File: src/rtl/mul_sequencer.sv
// Multi-cycle shift-and-add multiplier for MULT/MULTU: one partial product per cycle,
// sign fixed up at the end, 64-bit result presented on HI/LO with a one-cycle DONE pulse.
module mul_sequencer #(
    parameter int DATA_WIDTH = 32
) (
    input  logic                  CLK,
    input  logic                  RST,
    input  logic                  START,
    input  logic                  SIGNED,
    input  logic [DATA_WIDTH-1:0] SRC_A,
    input  logic [DATA_WIDTH-1:0] SRC_B,
    output logic                  BUSY,
    output logic                  DONE,
    output logic [DATA_WIDTH-1:0] HI,
    output logic [DATA_WIDTH-1:0] LO
);

    localparam int CW = (DATA_WIDTH > 1) ? $clog2(DATA_WIDTH) : 1;
    localparam logic [CW-1:0] CNT_LAST = CW'(DATA_WIDTH - 1);

    typedef enum logic [1:0] {
        IDLE,
        RUN,
        FIX
    } state_t;

    state_t                    state, state_nxt;
    logic [CW-1:0]             cnt, cnt_nxt;
    logic [DATA_WIDTH-1:0]     mcand, mcand_nxt;
    logic [DATA_WIDTH:0]       acc, acc_nxt;
    logic [DATA_WIDTH-1:0]     low, low_nxt;
    logic                      neg, neg_nxt;
    logic                      busy_nxt, done_nxt;
    logic [DATA_WIDTH-1:0]     hi_nxt, lo_nxt;

    logic [DATA_WIDTH-1:0]     mag_a, mag_b;
    logic [DATA_WIDTH-1:0]     addend;
    logic [DATA_WIDTH:0]       sum;
    logic [2*DATA_WIDTH-1:0]   prod, prod_fix;

    // Operand magnitudes; 0x80..0 maps onto itself, which is the correct unsigned magnitude.
    always_comb begin
        mag_a = (SIGNED && SRC_A[DATA_WIDTH-1]) ? (~SRC_A + DATA_WIDTH'(1)) : SRC_A;
        mag_b = (SIGNED && SRC_B[DATA_WIDTH-1]) ? (~SRC_B + DATA_WIDTH'(1)) : SRC_B;
    end

    // acc[DATA_WIDTH] is always zero after the shift, so adding the full acc keeps the carry semantics.
    always_comb begin
        addend   = low[0] ? mcand : '0;
        sum      = acc + {1'b0, addend};
        prod     = {acc[DATA_WIDTH-1:0], low};
        prod_fix = neg ? (~prod + (2*DATA_WIDTH)'(1)) : prod;
    end

    always_comb begin
        state_nxt = state;
        cnt_nxt   = cnt;
        mcand_nxt = mcand;
        acc_nxt   = acc;
        low_nxt   = low;
        neg_nxt   = neg;
        busy_nxt  = BUSY;
        done_nxt  = 1'b0;
        hi_nxt    = HI;
        lo_nxt    = LO;

        case (state)
            IDLE: begin
                if (START) begin
                    mcand_nxt = mag_a;
                    low_nxt   = mag_b;
                    acc_nxt   = '0;
                    neg_nxt   = SIGNED & (SRC_A[DATA_WIDTH-1] ^ SRC_B[DATA_WIDTH-1]);
                    cnt_nxt   = '0;
                    busy_nxt  = 1'b1;
                    state_nxt = RUN;
                end
            end
            RUN: begin
                {acc_nxt, low_nxt} = {sum, low} >> 1;
                cnt_nxt            = cnt + CW'(1);
                if (cnt == CNT_LAST) begin
                    state_nxt = FIX;
                end
            end
            FIX: begin
                {hi_nxt, lo_nxt} = prod_fix;
                done_nxt         = 1'b1;
                busy_nxt         = 1'b0;
                cnt_nxt          = '0;
                state_nxt        = IDLE;
            end
            default: begin
                state_nxt = IDLE;
            end
        endcase
    end

    always_ff @(posedge CLK) begin
        if (RST) begin
            state <= IDLE;
            cnt   <= '0;
            mcand <= '0;
            acc   <= '0;
            low   <= '0;
            neg   <= 1'b0;
            BUSY  <= 1'b0;
            DONE  <= 1'b0;
            HI    <= '0;
            LO    <= '0;
        end else begin
            state <= state_nxt;
            cnt   <= cnt_nxt;
            mcand <= mcand_nxt;
            acc   <= acc_nxt;
            low   <= low_nxt;
            neg   <= neg_nxt;
            BUSY  <= busy_nxt;
            DONE  <= done_nxt;
            HI    <= hi_nxt;
            LO    <= lo_nxt;
        end
    end

endmodule

File: config.mk
export PLATFORM = ihp-sg13g2
export DESIGN_NAME = mul_sequencer
export DESIGN_NICKNAME = d
export VERILOG_FILES = /design/src/rtl/mul_sequencer.sv
export SDC_FILE = /design/constraint.sdc
export NUM_CORES = 1
export LEC_CHECK = 0
export ABC_AREA = 1
export BUFFER_PORTS_ARGS = -buffer_cell sg13g2_buf_2
export CAP_MARGIN = 0
export CORE_MARGIN = 25
export CORE_UTILIZATION = 50
export CTS_CLUSTER_SIZE = 8
export DETAILED_ROUTE_END_ITERATION = 10
export PLACE_DENSITY = 0.71
export SLEW_MARGIN = 20
export SYNTH_ARGS = -nofsm -noshare
export SYNTH_HDL_FRONTEND = slang
export SYNTH_SLANG_ARGS = --single-unit
export TNS_END_PERCENT = 1
File: constraint.sdc
create_clock -name CLK -period 4.3 [get_ports CLK]
set_input_delay 0 -clock CLK [delete_from_list [all_inputs] [get_ports CLK]]
set_output_delay 0 -clock CLK [all_outputs]
set_load 0.005 [all_outputs]
==> flow_metrics.py, run 1 <==
metrics = {
    "floorplan": {
        "placementRows": 52,
        "die_height_um": 250,
        "top_level_ports": 134,
        "initial_core_util": 0.511,
        "die-area_mm2": 0.0627,
        "dieWidth_um": 250,
        "floorplan.tapcells": 0,
        "coreArea_mm2": 0.0392,
    },
    "worst_setup_path": {
        "signal_arrival_time_at_the_worst_endpoint_ns": 3.51,
        "count_of_cells_along_the_worst_register_to_register_path": 22,
        "timing.critical_path.slowest_cell_delay_ns": 0.40,
        "critPathSlowestCell": "dlygate4sd3_1",
        "startpoint_type": "input pin",
        "cp_data_required_time_ns": 4.54,
        "critPathMaxFanout": 4,
        "setup.worst_path.end_class": "flip-flop",
        "most_repeated_library_cell_on_the_critical_path": "nand2b_1",
        "worstSetupPathType": "in -> reg",
    },
    "grt": {
        "grt_overflow_total": 0,
        "first_pass_grt_wire_length_mm": 70.5,
        "maximum_number_of_pins_on_one_net_before_global_route_repair": 17,
        "grt_antenna_before_repair": 0,
        "number_of_global_route_vias_before_repair": 11090,
        "gr-usage-all-layers": 0.0946,
    },
    "cts": {
        "postCtsHoldBufs": 89,
        "clock_tree_from_tritoncts": "done",
        "clock_sink_count": 170,
        "cts_setup_buffers": 0,
        "clk_pin_slew_worst_paths_ns": 0.03,
        "h_tree_depth": 5,
        "clockBufferDepth": 3,
        "post_cts_resize_count": 0,
        "cts_inserted_buffers": 49,
        "worst_skew_pair.late_latency_ns": 0.38,
        "root_cell_of_the_clock_tree": "buf_8",
    },
    "sta": {
        "setup_total_negative_slack_ns": 0,
        "grt_setup_unrepaired": "false",
        "timing.slew.headroom": 0.806,
        "worst-slew-pin-transition_ns": 0.486,
        "maxSlewViolCount": 0,
        "final_min_period_ns": 3.27,
        "min_period_over_period": 0.761,
        "setup_viol": 0,
        "report.final.hold_viol_count": 0,
        "clock-skew-final_ns": 0.0110,
        "max_clock_freq_mhz": 306,
        "number_of_max_fanout_violations_in_the_final_report": 1,
    },
    "synthesis": {
        "synth-warning-count": 1,
        "synth_most_common_cell": "nand2_1",
        "synth_top_area_share": 0.415,
        "synth.lib_cells_used.distinct": 32,
        "seq_area_frac_synth": 0.415,
        "syn_area_mm2": 0.0201,
        "ys_flop_type": "dfrbpq_1",
        "syn_inst_count": 1517,
        "synth_common_cells": "nand2_1 (259), a21oi_1 (208), dfrbpq_1 (170), o21ai_1 (170), inv_1 (147)",
        "yosys_register_bits": 170,
        "synth_area_per_cell_um2": 13.2,
        "cell_accounting_for_the_most_synthesized_area": "dfrbpq_1",
        "synth.area.top_cells": "dfrbpq_1 (41%), a21oi_1 (9.4%), nand2_1 (9.4%), o21ai_1 (7.7%), xnor2_1 (5.8%)",
    },
    "finish": {
        "area_delta_synth_final_pct": 28.0,
        "num-nets-final": 2052,
        "num_antenna_cells": 0,
        "drive_above_1_share": 0.108,
    },
    "worst_hold_path": {
        "type_of_the_tightest_min_delay_check": "in -> reg",
        "hold_path_depth": 6,
    },
    "placement": {
        "dpl_hpwl_mm": 35.1,
        "gp_routability_congestion": 0.531,
        "port_buffers": 133,
    },
    "drt": {
        "totalWireLength_mm": 45.0,
        "antenna_left": 0,
        "detailroute.via_count": 11223,
        "via_per_inst": 5.63,
        "remaining_drc_errors": 0,
        "drt_first_pass_iters": 5,
        "drt_iter0_drc": 627,
        "wl_per_instance_um": 22.6,
    },
    "flow_run": {
        "maxCapViolations": 0,
    },
    "power": {
        "total_power_w": 0.00432,
        "power.static_leakage_nw": 989,
        "vdd.ir_drop.worst_v": 0.0112,
        "power_per_cell_area_mw_per_mm2": 168,
    },
    "outcome": {
        "run_status": "finished with violations",
        "violations_in_the_final_reports": "fanout limit",
    },
}
registers in the layout (all words and copies together), names as in the netlist:
| signal | flops |
|---|---|
| HI | 32 |
| LO | 32 |
| acc | 32 |
| low | 32 |
| mcand | 32 |
| cnt | 5 |
| state | 2 |
| BUSY | 1 |
| DONE | 1 |
| neg | 1 |
final timing paths:
path | start | endpoint | slack [ns]
setup reg to reg | low[1]$_SDFFE_PP0P_ | HI[31]$_SDFFE_PP0P_ | 1.23
setup / recovery | SRC_A[0] | mcand[31]$_SDFFE_PP0P_ | 1.03
hold / removal | START | BUSY$_SDFFE_PP0P_ | 0.04
hold reg to reg | cnt[2]$_SDFFE_PP0P_ | cnt[2]$_SDFFE_PP0P_ | 0.29
cells in the final DEF, fill, tap and decap left out, drive strengths merged:
cell type    count
a21o             4
a21oi          209
a221oi           4
a22oi           59
and2             5
and3             9
buf            291
dfrbpq         170
dlygate4sd3     89
inv            158
nand2          271
nand2b          20
nand3           53
nand3b          14
nand4            6
nor2           130
nor2b           23
nor3            32
nor4             5
o21ai          170
or2              1
or3              1
tiehi          170
xnor2           80
xor2            18
cell families (layout without fill, tap and decap cells):
group	Yosys count	after routing	share of synthesized area
simple gates	570	570	0.234
compound gates	446	446	0.209
buf+inv	232	538	0.0713
flops	170	170	0.415
xor+xnor	98	98	0.0709
other cells	1	170	0.000362
through the flow:
stage                util  cells  setup slack, ns  area (um^2)  hold WS, ns
CTS                 0.654   1992             1.12        25700       0.0247
global route        0.654   1992            0.650        25700       0.0287
detailed placement  0.578   1844             1.29        22700        0.178
floorplan               -   1686             1.77        21300        0.114
global placement    0.578   1844             1.40        22700        0.174
finish              0.654   1992             1.03        25700       0.0385
worst max-delay path, delay by kind of cell:
kind                   cells  cell delay (ns)
and+or+nand+nor           22             2.45
buffers and inverters      4             0.90
AOI/OAI and AO/OA          2             0.17
area by class of cell:
cell class                      count  area (um^2)
Fill cell                        2079        13600
Multi-Input combinational cell   1114        10300
Sequential cell                   170         8330
Timing Repair Buffer              331         3450
Clock buffer                       49         1500
Tie cell                          170         1230
Inverter                          148          807
Clock inverter                     10         54.4
metal layers:
| metal | GRT usage | up-vias | wire length (um) |
|---|---|---|---|
| Metal5 | 0 | - | 0 |
| Metal4 | 0.000417 | 0 | 1400 |
| Metal3 | 0.145 | 211 | 18700 |
| Metal2 | 0.243 | 5077 | 24900 |
| Metal1 | - | 5935 | - |
report_power, final:
group          switching, W  internal, W
sequential        0.0000307      0.00221
combinational      0.000258     0.000185
clock              0.000525      0.00111
No activity file was read; power rests on OpenSTA's default activity.
==> inputs of run 2 (changes only) <==
--- a/config.mk
+++ b/config.mk
@@ -12,7 +12,7 @@
 export CORE_UTILIZATION = 50
 export CTS_CLUSTER_SIZE = 8
 export DETAILED_ROUTE_END_ITERATION = 10
-export PLACE_DENSITY = 0.71
+export PLACE_DENSITY = 0.74
 export SLEW_MARGIN = 20
 export SYNTH_ARGS = -nofsm -noshare
 export SYNTH_HDL_FRONTEND = slang
==> constraint.sdc (replaced) <==
create_clock -name CLK -period 2.7 [get_ports CLK]
set_input_delay 0 -clock CLK [delete_from_list [all_inputs] [get_ports CLK]]
set_output_delay 0 -clock CLK [all_outputs]
set_load 0.005 [all_outputs]
==> run 2 against run 1 <==
  * The flow finishes with violations (fanout limit, setup timing)
  * Utilization up 0.46 points
  * Sequential cell count did not move
  * Register-to-register slack lost 1.4 ns
  * Cell count increased by 1.3%
  * Global-route usage grew 0.066 points
  * Sequential share of layout area decreased by 0.22 points
  * Sequential power is 59% higher
  * Clock skew is 0.0019 ns lower
  * Hold slack lost 0.0068 ns
  * Wire length increased by 1.2%
  * Cell area rose by 0.70%
  * Critical path depth fell by 3
  * Largest cell class unchanged
==> flow_metrics.py, run 2 (synthesis gave the netlist of run 1 again) <==
metrics = {
    "placement": {
        "gp_routability_congestion": 0.530,
        "port_buffers": 133,
        "dpl_hpwl_mm": 35.4,
    },
    "sta": {
        "final_min_period_ns": 2.83,
        "clock-skew-final_ns": 0.00906,
        "setup_total_negative_slack_ns": -0.222,
        "timing.hold.ws_ns": 0.0316,
        "grt_setup_unrepaired": "true",
        "timing.slew.headroom": 0.830,
        "maxSlewViolCount": 0,
        "report.final.hold_viol_count": 0,
        "setup_viol": 4,
        "min_period_over_period": 1.05,
        "final.setup.worst_slack_ns": -0.125,
        "worst-slew-pin-transition_ns": 0.426,
        "max_clock_freq_mhz": 354,
        "number_of_max_fanout_violations_in_the_final_report": 1,
    },
    "worst_setup_path": {
        "setup.worst_path.end_class": "flip-flop",
        "startpoint_type": "flip-flop",
        "ff2ff_setup_slack_ns": -0.13,
        "worstSetupPathType": "reg -> reg",
        "cp_data_required_time_ns": 2.95,
        "critPathMaxFanout": 3,
        "signal_arrival_time_at_the_worst_endpoint_ns": 3.08,
    },
    "finish": {
        "area.sequential_mm2": 0.00833,
        "num_antenna_cells": 0,
        "num-fill-cells": 2074,
        "drive_above_1_share": 0.114,
        "mostFrequentLayoutCells": "nand2_1 (257), a21oi_1 (208), tiehi (170), o21ai_1 (170), dfrbpq_1 (169)",
        "multiInputGateArea_mm2": 0.0103,
        "mostFrequentLayoutCell": "nand2_1",
        "area_delta_synth_final_pct": 28.9,
        "num-nets-final": 2077,
    },
    "cts": {
        "root_cell_of_the_clock_tree": "buf_8",
        "h_tree_depth": 5,
        "clockBufferDepth": 3,
        "clk_pin_slew_worst_paths_ns": 0.03,
        "clock_sink_count": 170,
        "clock_tree_from_tritoncts": "done",
        "worst_skew_pair.late_latency_ns": 0.38,
        "cts_inserted_buffers": 49,
    },
    "floorplan": {
        "dieWidth_um": 250,
        "die_height_um": 250,
        "floorplan.tapcells": 0,
        "initial_core_util": 0.511,
        "die-area_mm2": 0.0627,
        "placementRows": 52,
        "top_level_ports": 134,
        "coreArea_mm2": 0.0392,
    },
    "drt": {
        "via_per_inst": 5.62,
        "drt_iter0_drc": 520,
        "detailroute.via_count": 11328,
        "antenna_left": 0,
        "remaining_drc_errors": 0,
        "drt_first_pass_iters": 5,
        "totalWireLength_mm": 45.5,
        "wl_per_instance_um": 22.6,
    },
    "grt": {
        "first_pass_grt_wire_length_mm": 71.0,
        "number_of_global_route_vias_before_repair": 11197,
        "grt_antenna_before_repair": 0,
        "maximum_number_of_pins_on_one_net_before_global_route_repair": 17,
        "gr-usage-all-layers": 0.0952,
        "grt_overflow_total": 0,
    },
    "power": {
        "power_per_cell_area_mw_per_mm2": 267,
        "pwr-share-clk": 0.381,
        "power.switching_w": 0.00133,
        "vdd.ir_drop.worst_v": 0.00787,
        "pwr-share-seq": 0.516,
        "power.static_leakage_nw": 979,
        "switching_share": 0.192,
        "combPwrFrac": 0.103,
        "internal_power_w": 0.00558,
    },
    "worst_hold_path": {
        "type_of_the_tightest_min_delay_check": "in -> reg",
    },
    "outcome": {
        "run_status": "finished with violations",
        "violations_in_the_final_reports": "fanout limit, setup timing",
    },
    "flow_run": {
        "maxCapViolations": 0,
    },
}
==> run 2: cell count changes in the layout (fill, tap and decap cells not counted), sizes merged <==
cell / previous run / this run
buf: 291 / 321
dlygate4sd3: 89 / 84
==> run 2: power groups by stage <==
stage	Combinational, W	Sequential, W	Clock (W)
after floorplan	0.000414	0.00358	0
after global placement	0.000586	0.00359	0
after detailed placement	0.000600	0.00360	0
after CTS	0.000696	0.00357	0.00265
after global routing	0.000787	0.00357	0.00277
final	0.000710	0.00357	0.00263
==> run 2: timing repair <==
item	4_1_cts	5_1_grt
gates cloned	0	0
resized for setup	1	10
hold buffers	84	0
setup buffers	2	1
pin swaps	1	2
hold endpoints to repair	75	0
setup endpoints to repair	7	36
==> run 2: worst paths after layout <==
| check | from | to | cells past startpoint |
|---|---|---|---|
| max | low[1]$_SDFFE_PP0P_ | HI[30]$_SDFFE_PP0P_ | 25 |
| min | SRC_B[1] | low[1]$_SDFFE_PP0P_ | 6 |
| max reg2reg | low[1]$_SDFFE_PP0P_ | HI[30]$_SDFFE_PP0P_ | 25 |
| min reg2reg | cnt[1]$_SDFFE_PP0P_ | cnt[1]$_SDFFE_PP0P_ | 2 |
==> run 2: layout make-up <==
cell class / instances / area share
multi-input combinational: 1114 / 0.399
sequential: 170 / 0.322
timing repair buffer: 356 / 0.139
clock buffer: 49 / 0.0582
tie: 170 / 0.0477
inverter: 148 / 0.0313
clock inverter: 10 / 0.00210
==> run 2: stage by stage <==
stage	instance area, um^2	setup WS, ns	instances	utilization	power [W]
3_5_place_dp	22900	-0.0872	1871	0.583	0.00420
3_3_place_gp	22900	0.00387	1871	0.583	0.00418
6_report	25900	-0.125	2017	0.659	0.00691
4_1_cts	25800	-0.0356	2016	0.658	0.00691
5_1_grt	25900	-0.351	2017	0.659	0.00713
2_1_floorplan	21300	0.173	1686	-	0.00399
==> run 2: routing by layer <==
layer,vias up,wire (um),GRT usage
Metal3,306,18800,0.143
Metal1,6002,-,-
Metal4,2,2180,0.00528
Metal2,5018,24600,0.244
Metal5,-,1,0
==> run 2: worst max-delay path, cell delays in order (launching register included) <==
cell      delay, ns
dfrbpq_2       0.18
nor2_2         0.08
nand3_1        0.13
nor2_2         0.09
nand2_2        0.07
nor2_2         0.07
nand2_2        0.07
inv_2          0.04
nand3_1        0.13
nor3_2         0.12
nand4_1        0.18
nor3_2         0.12
nand4_1        0.18
nor3_2         0.14
nor2b_2        0.14
nand3_1        0.12
nand2_2        0.06
nand2_2        0.07
nor2b_2        0.10
nand3_1        0.10
o21ai_1        0.14
buf_2          0.12
nand3_1        0.09
nand2_1        0.06
nor2_1         0.06
nor2_2         0.05
